[src/rtl/wrapper_arbiter.sv]
// wrapper_arbiter: round-robin arbiter sequencing N_REQ requesters onto one Wrapper engine.
// Optional BUSY watchdog abort is enabled by defining WRAPPER_ARB_WATCHDOG_EN.
module wrapper_arbiter #(
   parameter int N_REQ   = 4,
   parameter int VI_W    = 16,
   parameter int UI_W    = 2,
   parameter int OUT_W   = 21,
   parameter int TIMEOUT = 1023
) (
   input  logic                  clk,
   input  logic                  rst,
   input  logic [N_REQ-1:0]      req,
   input  logic [N_REQ*VI_W-1:0] vi_in,
   input  logic [N_REQ*UI_W-1:0] ui_in,
   output logic [N_REQ-1:0]      gnt,
   output logic [N_REQ-1:0]      ack,
   output logic [N_REQ-1:0]      res_valid,
   output logic [OUT_W-1:0]      res_data,
   output logic                  err,
   output logic                  busy,
   output logic                  eng_start,
   output logic [VI_W-1:0]       eng_vi,
   output logic [UI_W-1:0]       eng_ui,
   input  logic                  eng_done,
   input  logic                  eng_wr_req,
   input  logic [OUT_W-1:0]      eng_out
);
   localparam int IW = $clog2(N_REQ);
   typedef enum logic [1:0] {IDLE, START, BUSY, RELEASE} state_t;
   state_t state, state_nx;
   logic [IW-1:0] g, last_grant, win;
   logic [N_REQ-1:0] g_oh;
   logic timeout;
   // scan downward so the first set bit after last_grant is the final assignment
   always_comb begin
      win = last_grant;
      for (int i = N_REQ; i >= 1; i--)
         if (req[(int'(last_grant) + i) % N_REQ]) win = IW'((int'(last_grant) + i) % N_REQ);
   end
`ifdef WRAPPER_ARB_WATCHDOG_EN
   localparam int CW = $clog2(TIMEOUT + 1);
   logic [CW-1:0] cnt;
   logic err_q;
   assign timeout = state == BUSY && cnt == CW'(TIMEOUT - 1);
   always_ff @(posedge clk or negedge rst)
      if (!rst) begin
         cnt   <= '0;
         err_q <= 1'b0;
      end else begin
         cnt   <= state == BUSY ? cnt + 1'b1 : '0;
         err_q <= timeout && !eng_done;
      end
   assign err = err_q;
`else
   assign timeout = 1'b0;
   assign err     = 1'b0;
`endif
   always_comb begin
      state_nx = state == IDLE  ? (|req ? START : IDLE) :
                 state == START ? BUSY :
                 state == BUSY  ? (eng_done || timeout ? RELEASE : BUSY) : IDLE;
   end
   always_ff @(posedge clk or negedge rst)
      if (!rst) begin
         state      <= IDLE;
         g          <= '0;
         last_grant <= IW'(N_REQ - 1);
         eng_vi     <= '0;
         eng_ui     <= '0;
      end else begin
         state <= state_nx;
         if (state == IDLE && |req) begin
            g      <= win;
            eng_vi <= vi_in[win*VI_W +: VI_W];
            eng_ui <= ui_in[win*UI_W +: UI_W];
         end
         if (state == RELEASE) last_grant <= g;
      end
   assign g_oh      = N_REQ'(1) << g;
   assign busy      = state != IDLE;
   assign gnt       = busy ? g_oh : '0;
   assign ack       = state == RELEASE ? g_oh : '0;
   assign eng_start = state == START;
   assign res_valid = state == BUSY && eng_wr_req ? g_oh : '0;
   assign res_data  = eng_out;
endmodule

[config.mk]
export PLATFORM = asap7
export DESIGN_NAME = wrapper_arbiter
export DESIGN_NICKNAME = d
export VERILOG_FILES = /design/src/rtl/wrapper_arbiter.sv
export SDC_FILE = /design/constraint.sdc
export NUM_CORES = 1
export LEC_CHECK = 0
export ABC_AREA = 1
export BUFFER_PORTS_ARGS = -buffer_cell BUFx2_ASAP7_75t_R
export CELL_PAD_IN_SITES_DETAIL_PLACEMENT = 0
export CELL_PAD_IN_SITES_GLOBAL_PLACEMENT = 1
export CORE_ASPECT_RATIO = 1.5
export CORE_MARGIN = 1.5
export CORE_UTILIZATION = 36
export CORNER = WC
export CTS_CLUSTER_SIZE = 14
export DETAILED_ROUTE_END_ITERATION = 10
export PLACE_DENSITY = 0.87
export SLEW_MARGIN = 5
export SYNTH_ARGS = -nofsm -noshare
export SYNTH_HDL_FRONTEND = slang
export SYNTH_SLANG_ARGS = --single-unit
[constraint.sdc]
# times in ps, capacitances in fF
create_clock -name clk -period 770 [get_ports clk]
set_input_delay 77 -clock clk [delete_from_list [all_inputs] [get_ports clk]]
set_output_delay 77 -clock clk [all_outputs]
set_load 0.5 [all_outputs]
==> out/metrics.csv, run 1 <==
stage,metric,value,unit
clock_tree,cts_root_buf,BUFx4,
synthesis,ys_ff_latch,24,
job,max-cap-violations,0,
detailed_routing,wl,956,um
place,port_buffers,111,
synthesis,ys_seq_area_share,25.0,%
timing,drv_slew,0,
clock_tree,post-cts-setup-buffer-count,0,
clock_tree,clock_latency,76,ps
layout,multi_input_area,21.7,um^2
detailed_routing,drtIter0Drc,47,
grt,first_global_vias,3205,
clock_tree,clkSinkCount,24,
clock_tree,cts_tree,done,
power,powerDensity,7700,mW/mm^2
layout,drive_gt1_share,34.6,%
setup_path,worstSetupEndpointType,flop,
floorplan,initial_core_util,36.8,%
setup_path,worst_path_max_delay_cell,DFFASRHQNx1,
synthesis,synth_area_leaders,"DFFASRHQNx1 (25%), AOI21x1 (16%), NOR2x1 (8.6%)",
grt,grt_util_all_layers,6.83,%
synthesis,synth_cell_types,24,
timing,rsz0062_at_grt,false,
run_status,outcome,"complete, no violations",
setup_path,cp_data_required_time,821,ps
setup_path,reg2reg_depth,10,
setup_path,r2r_end,eng_vi[4],
layout,ff_latch_area,9.10,um^2
place,place_ws,117,ps
setup_path,cpMostUsedCell,NAND2x1,
hold_path,hold_class,input port to asynchronous set/reset pin,
timing,setup_violations,0,
floorplan,io_pins,155,
grt,grt_pass1_wl,1520,um
floorplan,die_x,11.2,um
power,p_total,0.000353,W
setup_path,crit_path_max_fanout,13,
power,peakVddDrop,2.02,mV
clock_tree,cts_resized,0,
setup_path,crit_type,flop to flop,
setup_path,cp_slowest_stage_delay,180,ps
setup_path,cp_cell_sequence,INVx2 -> NOR2x1 -> NOR2x1 -> NOR2x2 -> NAND2x1 -> AND2x2 -> NAND2x1 -> AOI21x1 -> AOI21x1 -> NAND2x1,
floorplan,rows,45,
grt,grt_max_degree,28,
detailed_routing,ant_nets,0,
place,place.gp.congestion,0.551,
timing,period_share,86.1,%
layout,fin_nets,540,
layout,area_delta_synth_final,25.9,%
setup_path,r2r_slack,107,ps
layout,fillers,589,
layout,final_cell_mix,"BUFx2 (116), INVx1 (54), AOI21x1 (49)",
layout,final_common_cell,BUFx2,
detailed_routing,routedWlPerCell,1.81,um
detailed_routing,num_vias,3099,
grt,grt_overflow,0,
timing,tightest_slew,224,ps
timing,clock.fmax,1510,MHz
synthesis,netlist_instances,330,
timing,fin_setup_tns,0,ps
synthesis,postSynthAreaPerCell,0.111,um^2
power,leakage,423,nW
timing,fin_hold_ws,20.1,ps
synthesis,synth_top_cell_area_share,25.0,%
timing,finClkSkew,3.07,ps
place,dp_hpwl,800,um
clock_tree,path_clk_slew,39,ps
synthesis,ys.warnings.count,1,
clock_tree,clk_path_buf_depth,2,
floorplan,core_area,99.1,um^2
timing,min_period,663,ps
timing,hold_viol_final,0,
clock_tree,cts_hold_buf,0,
synthesis,netlist_area,36.5,um^2
detailed_routing,routed_via_density,5.88,
layout,final_core_util,46.3,%
floorplan,die_height,15.3,um
setup_path,cp.arrival,714,ps
detailed_routing,drc,0,
floorplan,die-area,172,um^2
setup_path,timing.rr.start,last_grant[0],
clock_tree,cts_max_level,1,
detailed_routing,first_pass_iters,2,
timing,relSlewSlack,30.1,%
timing,timing.final.ws_setup,107,ps
layout,antenna_cells,0,
synthesis,synth_largest_area_cell,DFFASRHQNx1,
setup_path,setup.worst_path.start_class,flop,
clock_tree,numCtsBuffers,3,
## metrics by stage
stage	std cells	cell area [um^2]
after global placement	524	45.6
after detailed placement	524	45.6
after global routing	527	45.9
after floorplan	353	37.5
after CTS	527	45.9
final	527	45.9
## where the power goes
part,total (W),internal [W],switching [W]
clock,0.0000141,0.00000555,0.00000855
combinational,0.000272,0.000110,0.000162
sequential,0.0000674,0.0000529,0.0000144
total,0.000353,0.000168,0.000185
## layout make-up
class	count	area share [%]
clock buffer	3	0.667
multi-input combinational	211	47.3
tap	90	5.72
inverter	58	5.69
sequential	24	19.8
timing repair buffer	116	18.4
tie	25	2.38
## registers in the layout (all words and copies together), names as in the netlist
| signal | count |
|---|---|
| eng_vi | 16 |
| eng_ui | 2 |
| g | 2 |
| last_grant | 2 |
| state | 2 |
## critical path, delay by kind of cell, from the launching register on
family / cells / cell delay, ps
buffers and inverters: 1 / 58
AOI/OAI and AO/OA: 2 / 68
DFF: 1 / 180
and+or+nand+nor: 7 / 326
## worst max-delay path by stage
stage             startpoint         end  slack (ps)  depth (start not counted)
2_1_floorplan  last_grant[0]  eng_vi[13]         232                         11
3_3_place_gp   last_grant[0]   eng_vi[3]         132                         10
3_5_place_dp   last_grant[0]   eng_vi[4]         117                         10
4_1_cts        last_grant[0]   eng_vi[4]         113                         10
5_1_grt        last_grant[0]   eng_vi[1]          85                         10
6_report       last_grant[0]   eng_vi[4]         107                         10
## Yosys cell counts
cell / n
BUFx12f: 2
TIEHIx1: 1
XNOR2x2: 1
INVx2: 3
XOR2x2: 1
OR3x1: 27
AO21x1: 4
INVx3: 1
TIELOx1: 1
OAI22x1: 1
AND3x1: 14
NOR2x1: 36
DFFASRHQNx1: 24
AOI21x1: 49
OR4x1: 1
BUFx3: 2
BUFx2: 31
NAND3x1: 9
NAND2x1: 25
INVx1: 54
NOR2x2: 3
OA21x2: 19
OAI21x1: 17
AND2x2: 4
## cell families (layout without fill, tap and decap cells)
group / after synthesis / after routing / share of synthesized area, %
compound gates: 90 / 90 / 27.8
simple gates: 119 / 119 / 30.9
buf+inv: 93 / 177 / 15.3
other cells: 2 / 25 / 0.240
flops: 24 / 24 / 25.0
xor+xnor: 2 / 2 / 0.880
## per-layer routing
layer,global-route usage (%),wire length (um)
M3,14.1,456
M2,12.7,313
M5,4.12,102
M7,0,0
M4,2.27,83
M6,0.0375,0
Power figures use the tool's default switching activity.
==> run 2, diff against run 1 <==
--- a/config.mk
+++ b/config.mk
@@ -9,7 +9,7 @@
 export BUFFER_PORTS_ARGS = -buffer_cell BUFx2_ASAP7_75t_R
 export CELL_PAD_IN_SITES_DETAIL_PLACEMENT = 0
 export CELL_PAD_IN_SITES_GLOBAL_PLACEMENT = 1
-export CORE_ASPECT_RATIO = 1.5
+export CORE_ASPECT_RATIO = 1.2
 export CORE_MARGIN = 1.5
 export CORE_UTILIZATION = 36
 export CORNER = WC
==> run 2 against run 1 <==
  * Register-to-register slack better by 17 ps
  * First-iteration DRC count up 8.5%
  * Maximum frequency increased by 2.7%
  * Core utilization about the same
  * Worst hold slack gained 0.56 ps
  * Flip-flop and latch count stayed put
  * Die area shrank 0.58%
  * Clock skew grew 0.84 ps
  * Clock power is essentially flat
  * Critical path type unchanged
==> out/metrics.csv, run 2 (same netlist as run 1, synthesis figures left out) <==
stage,metric,value,unit,change
layout,largest_reg_flops,16,,unchanged
floorplan,core_area,98.6,um^2,-0.52%
power,comb_power_share,77.4,%,+0.5 points
timing,tightest_slew,227,ps,+3.01 ps
timing,fin_hold_ws,20.7,ps,+0.556 ps
timing,setup_violations,0,,unchanged
layout,drive_gt1_share,34.7,%,+0.15 points
setup_path,cp_slowest_stage_delay,163,ps,-17 ps
timing,hold_viol_final,0,,unchanged
clock_tree,cts_hold_buf,0,,unchanged
timing,relSlewSlack,29.1,%,-0.94 points
floorplan,die-area,171,um^2,-0.58%
power,leakage,425,nW,+0.36%
timing,clock.fmax,1550,MHz,+2.7%
timing,fin_setup_tns,0,ps,unchanged
layout,fin_nets,541,,+0.19%
layout,antenna_cells,0,,unchanged
grt,grt_max_degree,25,,-11%
clock_tree,numCtsBuffers,3,,unchanged
place,place.gp.congestion,0.534,,-3.1%
floorplan,io_pins,155,,unchanged
power,peakVddDrop,2.97,mV,+47%
grt,use_m3,13.3,%,-0.79 points
run_status,outcome,"complete, no violations",,
power,intPower,0.000170,W,+1.0%
clock_tree,clkSinkCount,24,,unchanged
layout,final_common_cell,BUFx2,,
grt,top_usage_layer,M2,,
grt,grtUsagem2,13.7,%,+1.0 points
floorplan,die_height,14.0,um,-8.5%
detailed_routing,ant_nets,0,,unchanged
grt,first_global_vias,3074,,-4.1%
timing,drv_slew,0,,unchanged
job,max-cap-violations,0,,unchanged
floorplan,die_x,12.2,um,+8.6%
detailed_routing,drc,0,,unchanged
detailed_routing,num_vias,3191,,+3.0%
layout,fillers,566,,-3.9%
power,switching_share,52.1,%,-0.18 points
setup_path,crit_type,flop to flop,,
power,switching_power,0.000185,W,+0.26%
timing,rsz0062_at_grt,false,,
detailed_routing,drtIter0Drc,51,,+8.5%
grt,grt_pass1_wl,1530,um,+0.73%
clock_tree,path_clk_slew,38,ps,about the same
clock_tree,clock_latency,77,ps,about the same
place,port_buffers,111,,unchanged
hold_path,hold_class,input port to asynchronous set/reset pin,,
layout,final_cell_mix,"BUFx2 (116), INVx1 (54), AOI21x1 (49)",,
layout,area_delta_synth_final,25.3,%,
place,place_area,45.4,um^2,-0.45%
place,dp_hpwl,772,um,-3.5%
timing,finClkSkew,3.90,ps,+0.836 ps
clock_tree,cts_root_buf,BUFx4,,
setup_path,worstSetupEndpointType,flop,,
clock_tree,cts_tree,done,,
grt,grt_overflow,0,,unchanged
setup_path,setup.worst_path.start_class,flop,,
setup_path,reg2reg_depth,10,,unchanged
setup_path,critPathTopFamily,compound AO/OA/AOI/OAI gates,,
detailed_routing,wl,959,um,+0.31%
setup_path,cp.arrival,693,ps,-21 ps
clock_tree,cts_max_level,1,,unchanged
detailed_routing,routedWlPerCell,1.85,um,+2.1%
layout,stdcell_count,518,,-1.7%
detailed_routing,routed_via_density,6.16,,+4.8%
layout,finalInstanceArea,45.7,um^2,-0.44%
clock_tree,clk_path_buf_depth,2,,unchanged
setup_path,worst_path_max_delay_cell,DFFASRHQNx1,,
layout,top_register,eng_vi,,
timing,period_share,83.8,%,-2.3 points
power,seq_power_share,18.7,%,-0.4 points
setup_path,cp_data_required_time,818,ps,-4 ps
power,powerDensity,7780,mW/mm^2,+1.1%
clock_tree,cts_resized,0,,unchanged
setup_path,cpMostUsedCell,AOI21x1,,
setup_path,timing.rr.start,last_grant[0],,
power,pwr-share-clk,4.0,%,about the same
setup_path,r2r_end,eng_vi[15],,
place,dp_cells,515,,-1.7%
setup_path,crit_buf_inv,1,,unchanged
floorplan,initial_core_util,37.0,%,+0.19 points
floorplan,rows,40,,-11%
setup_path,cp_cell_sequence,BUFx2 -> OAI21x1 -> NOR2x1 -> NOR2x2 -> OAI21x1 -> AOI21x1 -> NOR2x1 -> AOI21x1 -> AOI21x1 -> AOI21x1,,
timing,min_period,645,ps,-17.5 ps
grt,grt_util_all_layers,6.77,%,-0.057 points
grt,use_m4,2.60,%,+0.33 points
detailed_routing,first_pass_iters,3,,+1
clock_tree,post-cts-setup-buffer-count,0,,unchanged
setup_path,crit_path_max_fanout,12,,-1
setup_path,r2r_slack,125,ps,+17 ps
[run 2: changes by cell type in the layout (fill, tap and decap cells not counted), sizes merged]
| cell | change |
|---|---|
| BUF | +1 |
[run 2: cell type report]
type / instances / area [um^2] / area share [%]
tie: 25 / 1.09 / 2.39
clock buffer: 3 / 0.306 / 0.670
inverter: 58 / 2.61 / 5.71
multi-input combinational: 211 / 21.7 / 47.5
sequential: 24 / 9.10 / 19.9
tap: 80 / 2.33 / 5.11
timing repair buffer: 117 / 8.54 / 18.7
[run 2: power by group through the flow]
| stage | Clock, W | Combinational (W) | Sequential (W) |
|---|---|---|---|
| CTS | 0.0000144 | 0.000277 | 0.0000664 |
| global placement | 0 | 0.000273 | 0.0000670 |
| floorplan | 0 | 0.000239 | 0.0000636 |
| detailed placement | 0 | 0.000277 | 0.0000673 |
| finish | 0.0000142 | 0.000275 | 0.0000663 |
| global route | 0.0000151 | 0.000292 | 0.0000675 |
[run 2: worst max path at each step]
stage,cells past startpoint,startpoint,slack (ps),end
5_1_grt,11,last_grant[0],102,eng_ui[1]
4_1_cts,10,last_grant[0],124,eng_vi[15]
2_1_floorplan,11,last_grant[0],232,eng_vi[13]
6_report,10,last_grant[0],125,eng_vi[15]
3_5_place_dp,10,last_grant[0],125,eng_vi[15]
3_3_place_gp,10,last_grant[0],147,eng_ui[0]
[run 2: layer usage]
metal | wire length, um | vias up
M1 | - | 1229
M2 | 329 | 1620
M3 | 450 | 244
M4 | 93 | 92
M5 | 84 | 6
M6 | 0 | 0
M7 | 0 | -
[run 2: through the flow]
stage | setup slack (ps) | util [%] | power, W
2_1_floorplan | 232 | - | 0.000303
3_3_place_gp | 147 | 46.1 | 0.000340
3_5_place_dp | 125 | 46.1 | 0.000344
4_1_cts | 124 | 46.4 | 0.000358
5_1_grt | 102 | 46.4 | 0.000375
6_report | 125 | 46.4 | 0.000356
==> run 3, diff against run 2 <==
--- a/config.mk
+++ b/config.mk
@@ -11,11 +11,11 @@
 export CELL_PAD_IN_SITES_GLOBAL_PLACEMENT = 1
 export CORE_ASPECT_RATIO = 1.2
 export CORE_MARGIN = 1.5
-export CORE_UTILIZATION = 36
+export CORE_UTILIZATION = 30
 export CORNER = WC
 export CTS_CLUSTER_SIZE = 14
 export DETAILED_ROUTE_END_ITERATION = 10
-export PLACE_DENSITY = 0.87
+export PLACE_DENSITY = 0.78
 export SLEW_MARGIN = 5
 export SYNTH_ARGS = -nofsm -noshare
 export SYNTH_HDL_FRONTEND = slang
==> constraint.sdc (replaced) <==
# times in ps, capacitances in fF
create_clock -name clk -period 590 [get_ports clk]
set_input_delay 59 -clock clk [delete_from_list [all_inputs] [get_ports clk]]
set_output_delay 59 -clock clk [all_outputs]
set_load 0.5 [all_outputs]
==> run 3 against run 2 <==
  * Core utilization down 7.5 points
  * Power up 33%
  * Die area increased by 15%
  * Critical path type unchanged
==> out/metrics.csv, run 3 (same netlist as run 1, synthesis figures left out) <==
stage,metric,value,unit,change
grt,grt_overflow,0,,unchanged
job,max-cap-violations,0,,unchanged
floorplan,die_x,13.1,um,+7.2%
timing,drv_slew,0,,unchanged
clock_tree,cts_root_buf,BUFx4,,
timing,finClkSkew,5.02,ps,+1.12 ps
layout,antenna_cells,0,,unchanged
detailed_routing,num_vias,3092,,-3.1%
hold_path,hold_class,input port to asynchronous set/reset pin,,
layout,drive_gt1_share,35.3,%,+0.59 points
timing,period_share,93.8,%,+10 points
grt,grt_util_all_layers,6.11,%,-0.66 points
timing,fin_hold_ws,2.88,ps,-17.8 ps
setup_path,crit_path_max_fanout,19,,+7
setup_path,crit_type,flop to flop,,
grt,first_global_vias,3126,,+1.7%
place,port_buffers,111,,unchanged
layout,top_register,eng_vi,,
clock_tree,clk_path_buf_depth,2,,unchanged
layout,final_cell_mix,"BUFx2 (117), INVx1 (54), AOI21x1 (49)",,
detailed_routing,drc,0,,unchanged
timing,setup_violations,0,,unchanged
timing,relSlewSlack,33.0,%,+3.9 points
timing,hold_viol_final,0,,unchanged
layout,fillers,666,,+18%
layout,ff_latch_area,9.10,um^2,unchanged
layout,final_common_cell,BUFx2,,
clock_tree,cts_hold_buf,0,,unchanged
detailed_routing,wl,986,um,+2.8%
floorplan,die_height,15.1,um,+7.5%
power,leakage,434,nW,+2.0%
timing,clock.fmax,1810,MHz,+17%
clock_tree,cts_max_level,1,,unchanged
setup_path,setup.worst_path.start_class,flop,,
layout,largest_reg_flops,16,,unchanged
clock_tree,path_clk_slew,41,ps,+3 ps
floorplan,io_pins,155,,unchanged
timing,min_period,554,ps,-91.6 ps
detailed_routing,routed_via_density,5.83,,-5.3%
clock_tree,cts_resized,0,,unchanged
floorplan,rows,44,,+10%
place,place.gp.congestion,0.520,,-2.6%
place,dp_hpwl,810,um,+4.9%
grt,grt_max_degree,25,,unchanged
clock_tree,post-cts-setup-buffer-count,0,,unchanged
power,powerDensity,10200,mW/mm^2,+31%
layout,area_delta_synth_final,27.2,%,
grt,grt_pass1_wl,1540,um,+0.59%
timing,rsz0062_at_grt,false,,
power,peakVddDrop,3.46,mV,+17%
clock_tree,cts_tree,done,,
detailed_routing,drtIter0Drc,52,,+2.0%
layout,fin_nets,544,,+0.55%
run_status,outcome,"complete, no violations",,
floorplan,core_area,119,um^2,+21%
clock_tree,clkSinkCount,24,,unchanged
detailed_routing,ant_nets,0,,unchanged
timing,tightest_slew,214,ps,-12.5 ps
detailed_routing,first_pass_iters,2,,-1
floorplan,die-area,197,um^2,+15%
clock_tree,clock_latency,78,ps,about the same
timing,fin_setup_tns,0,ps,unchanged
detailed_routing,routedWlPerCell,1.86,um,+0.49%
layout,multi_input_area,21.7,um^2,unchanged
detailed_routing,wl_m2,366,um,+11%
setup_path,cp_data_required_time,641,ps,-176 ps
setup_path,worstSetupEndpointType,flop,,
setup_path,cp.arrival,605,ps,-88 ps
clock_tree,numCtsBuffers,3,,unchanged
floorplan,initial_core_util,30.6,%,-6.4 points
detailed_routing,route.m3.wl,442,um,-1.8%
detailed_routing,wl_m4,112,um,+20%
-- run 3: cell types whose count changed in the layout (fill, tap and decap cells not counted), sizes merged --
cell / before / now
BUF: 120 / 124
-- run 3: path summary, 6_finish.rpt --
kind,endpoint,start,cells past startpoint,slack (ps)
worst max-delay path,eng_vi[4],last_grant[0],11,36
worst min-delay path,eng_vi[11],rst,1,3
worst max register to register,eng_vi[4],last_grant[0],11,36
worst min register to register,eng_vi[2],eng_vi[2],3,103
max in group asynchronous,last_grant[0],rst,1,501
min in group clk,state[0],eng_done,3,27
-- run 3: layout make-up --
class,instances,share of cell area [%]
tie,25,2.36
sequential,24,19.6
clock buffer,4,1.04
multi-input combinational,211,46.8
timing repair buffer,120,19.0
tap,88,5.53
inverter,58,5.63
-- run 3: power breakdown --
part           switching [W]  internal [W]
logic               0.000217      0.000146
clock network      0.0000120     0.0000117
registers          0.0000153     0.0000690
-- run 3: layer usage --
metal,track usage (%),part of all wire [%],vias to the layer above
M1,-,-,1236
M2,13.0,37,1580
M3,11.4,45,174
M4,3.13,11,102
M5,2.38,6.6,0
M6,0,0,0
M7,0,0,-
-- run 3: worst max-delay path: stages, from the launching register on --
cell and delay [ps]:
DFFASRHQNx1 119, BUFx2 58, NAND2x1 34, INVx1 20
NOR2x1 31, OA21x2 40, NAND2x1 13, AND2x2 32
BUFx5 59, NOR2x2 66, NAND3x1 29, NAND2x1 19
-- run 3: metrics by stage --
step | worst slack, ps | power, W | utilization [%] | std cells | area [um^2]
floorplan | 51.8 | 0.000395 | - | 353 | 37.5
global placement | 44.0 | 0.000449 | 38.5 | 526 | 45.9
detailed placement | 41.7 | 0.000452 | 38.5 | 526 | 45.9
CTS | 35.7 | 0.000476 | 38.9 | 530 | 46.4
global route | 15.4 | 0.000497 | 38.9 | 530 | 46.4
finish | 36.3 | 0.000471 | 38.9 | 530 | 46.4
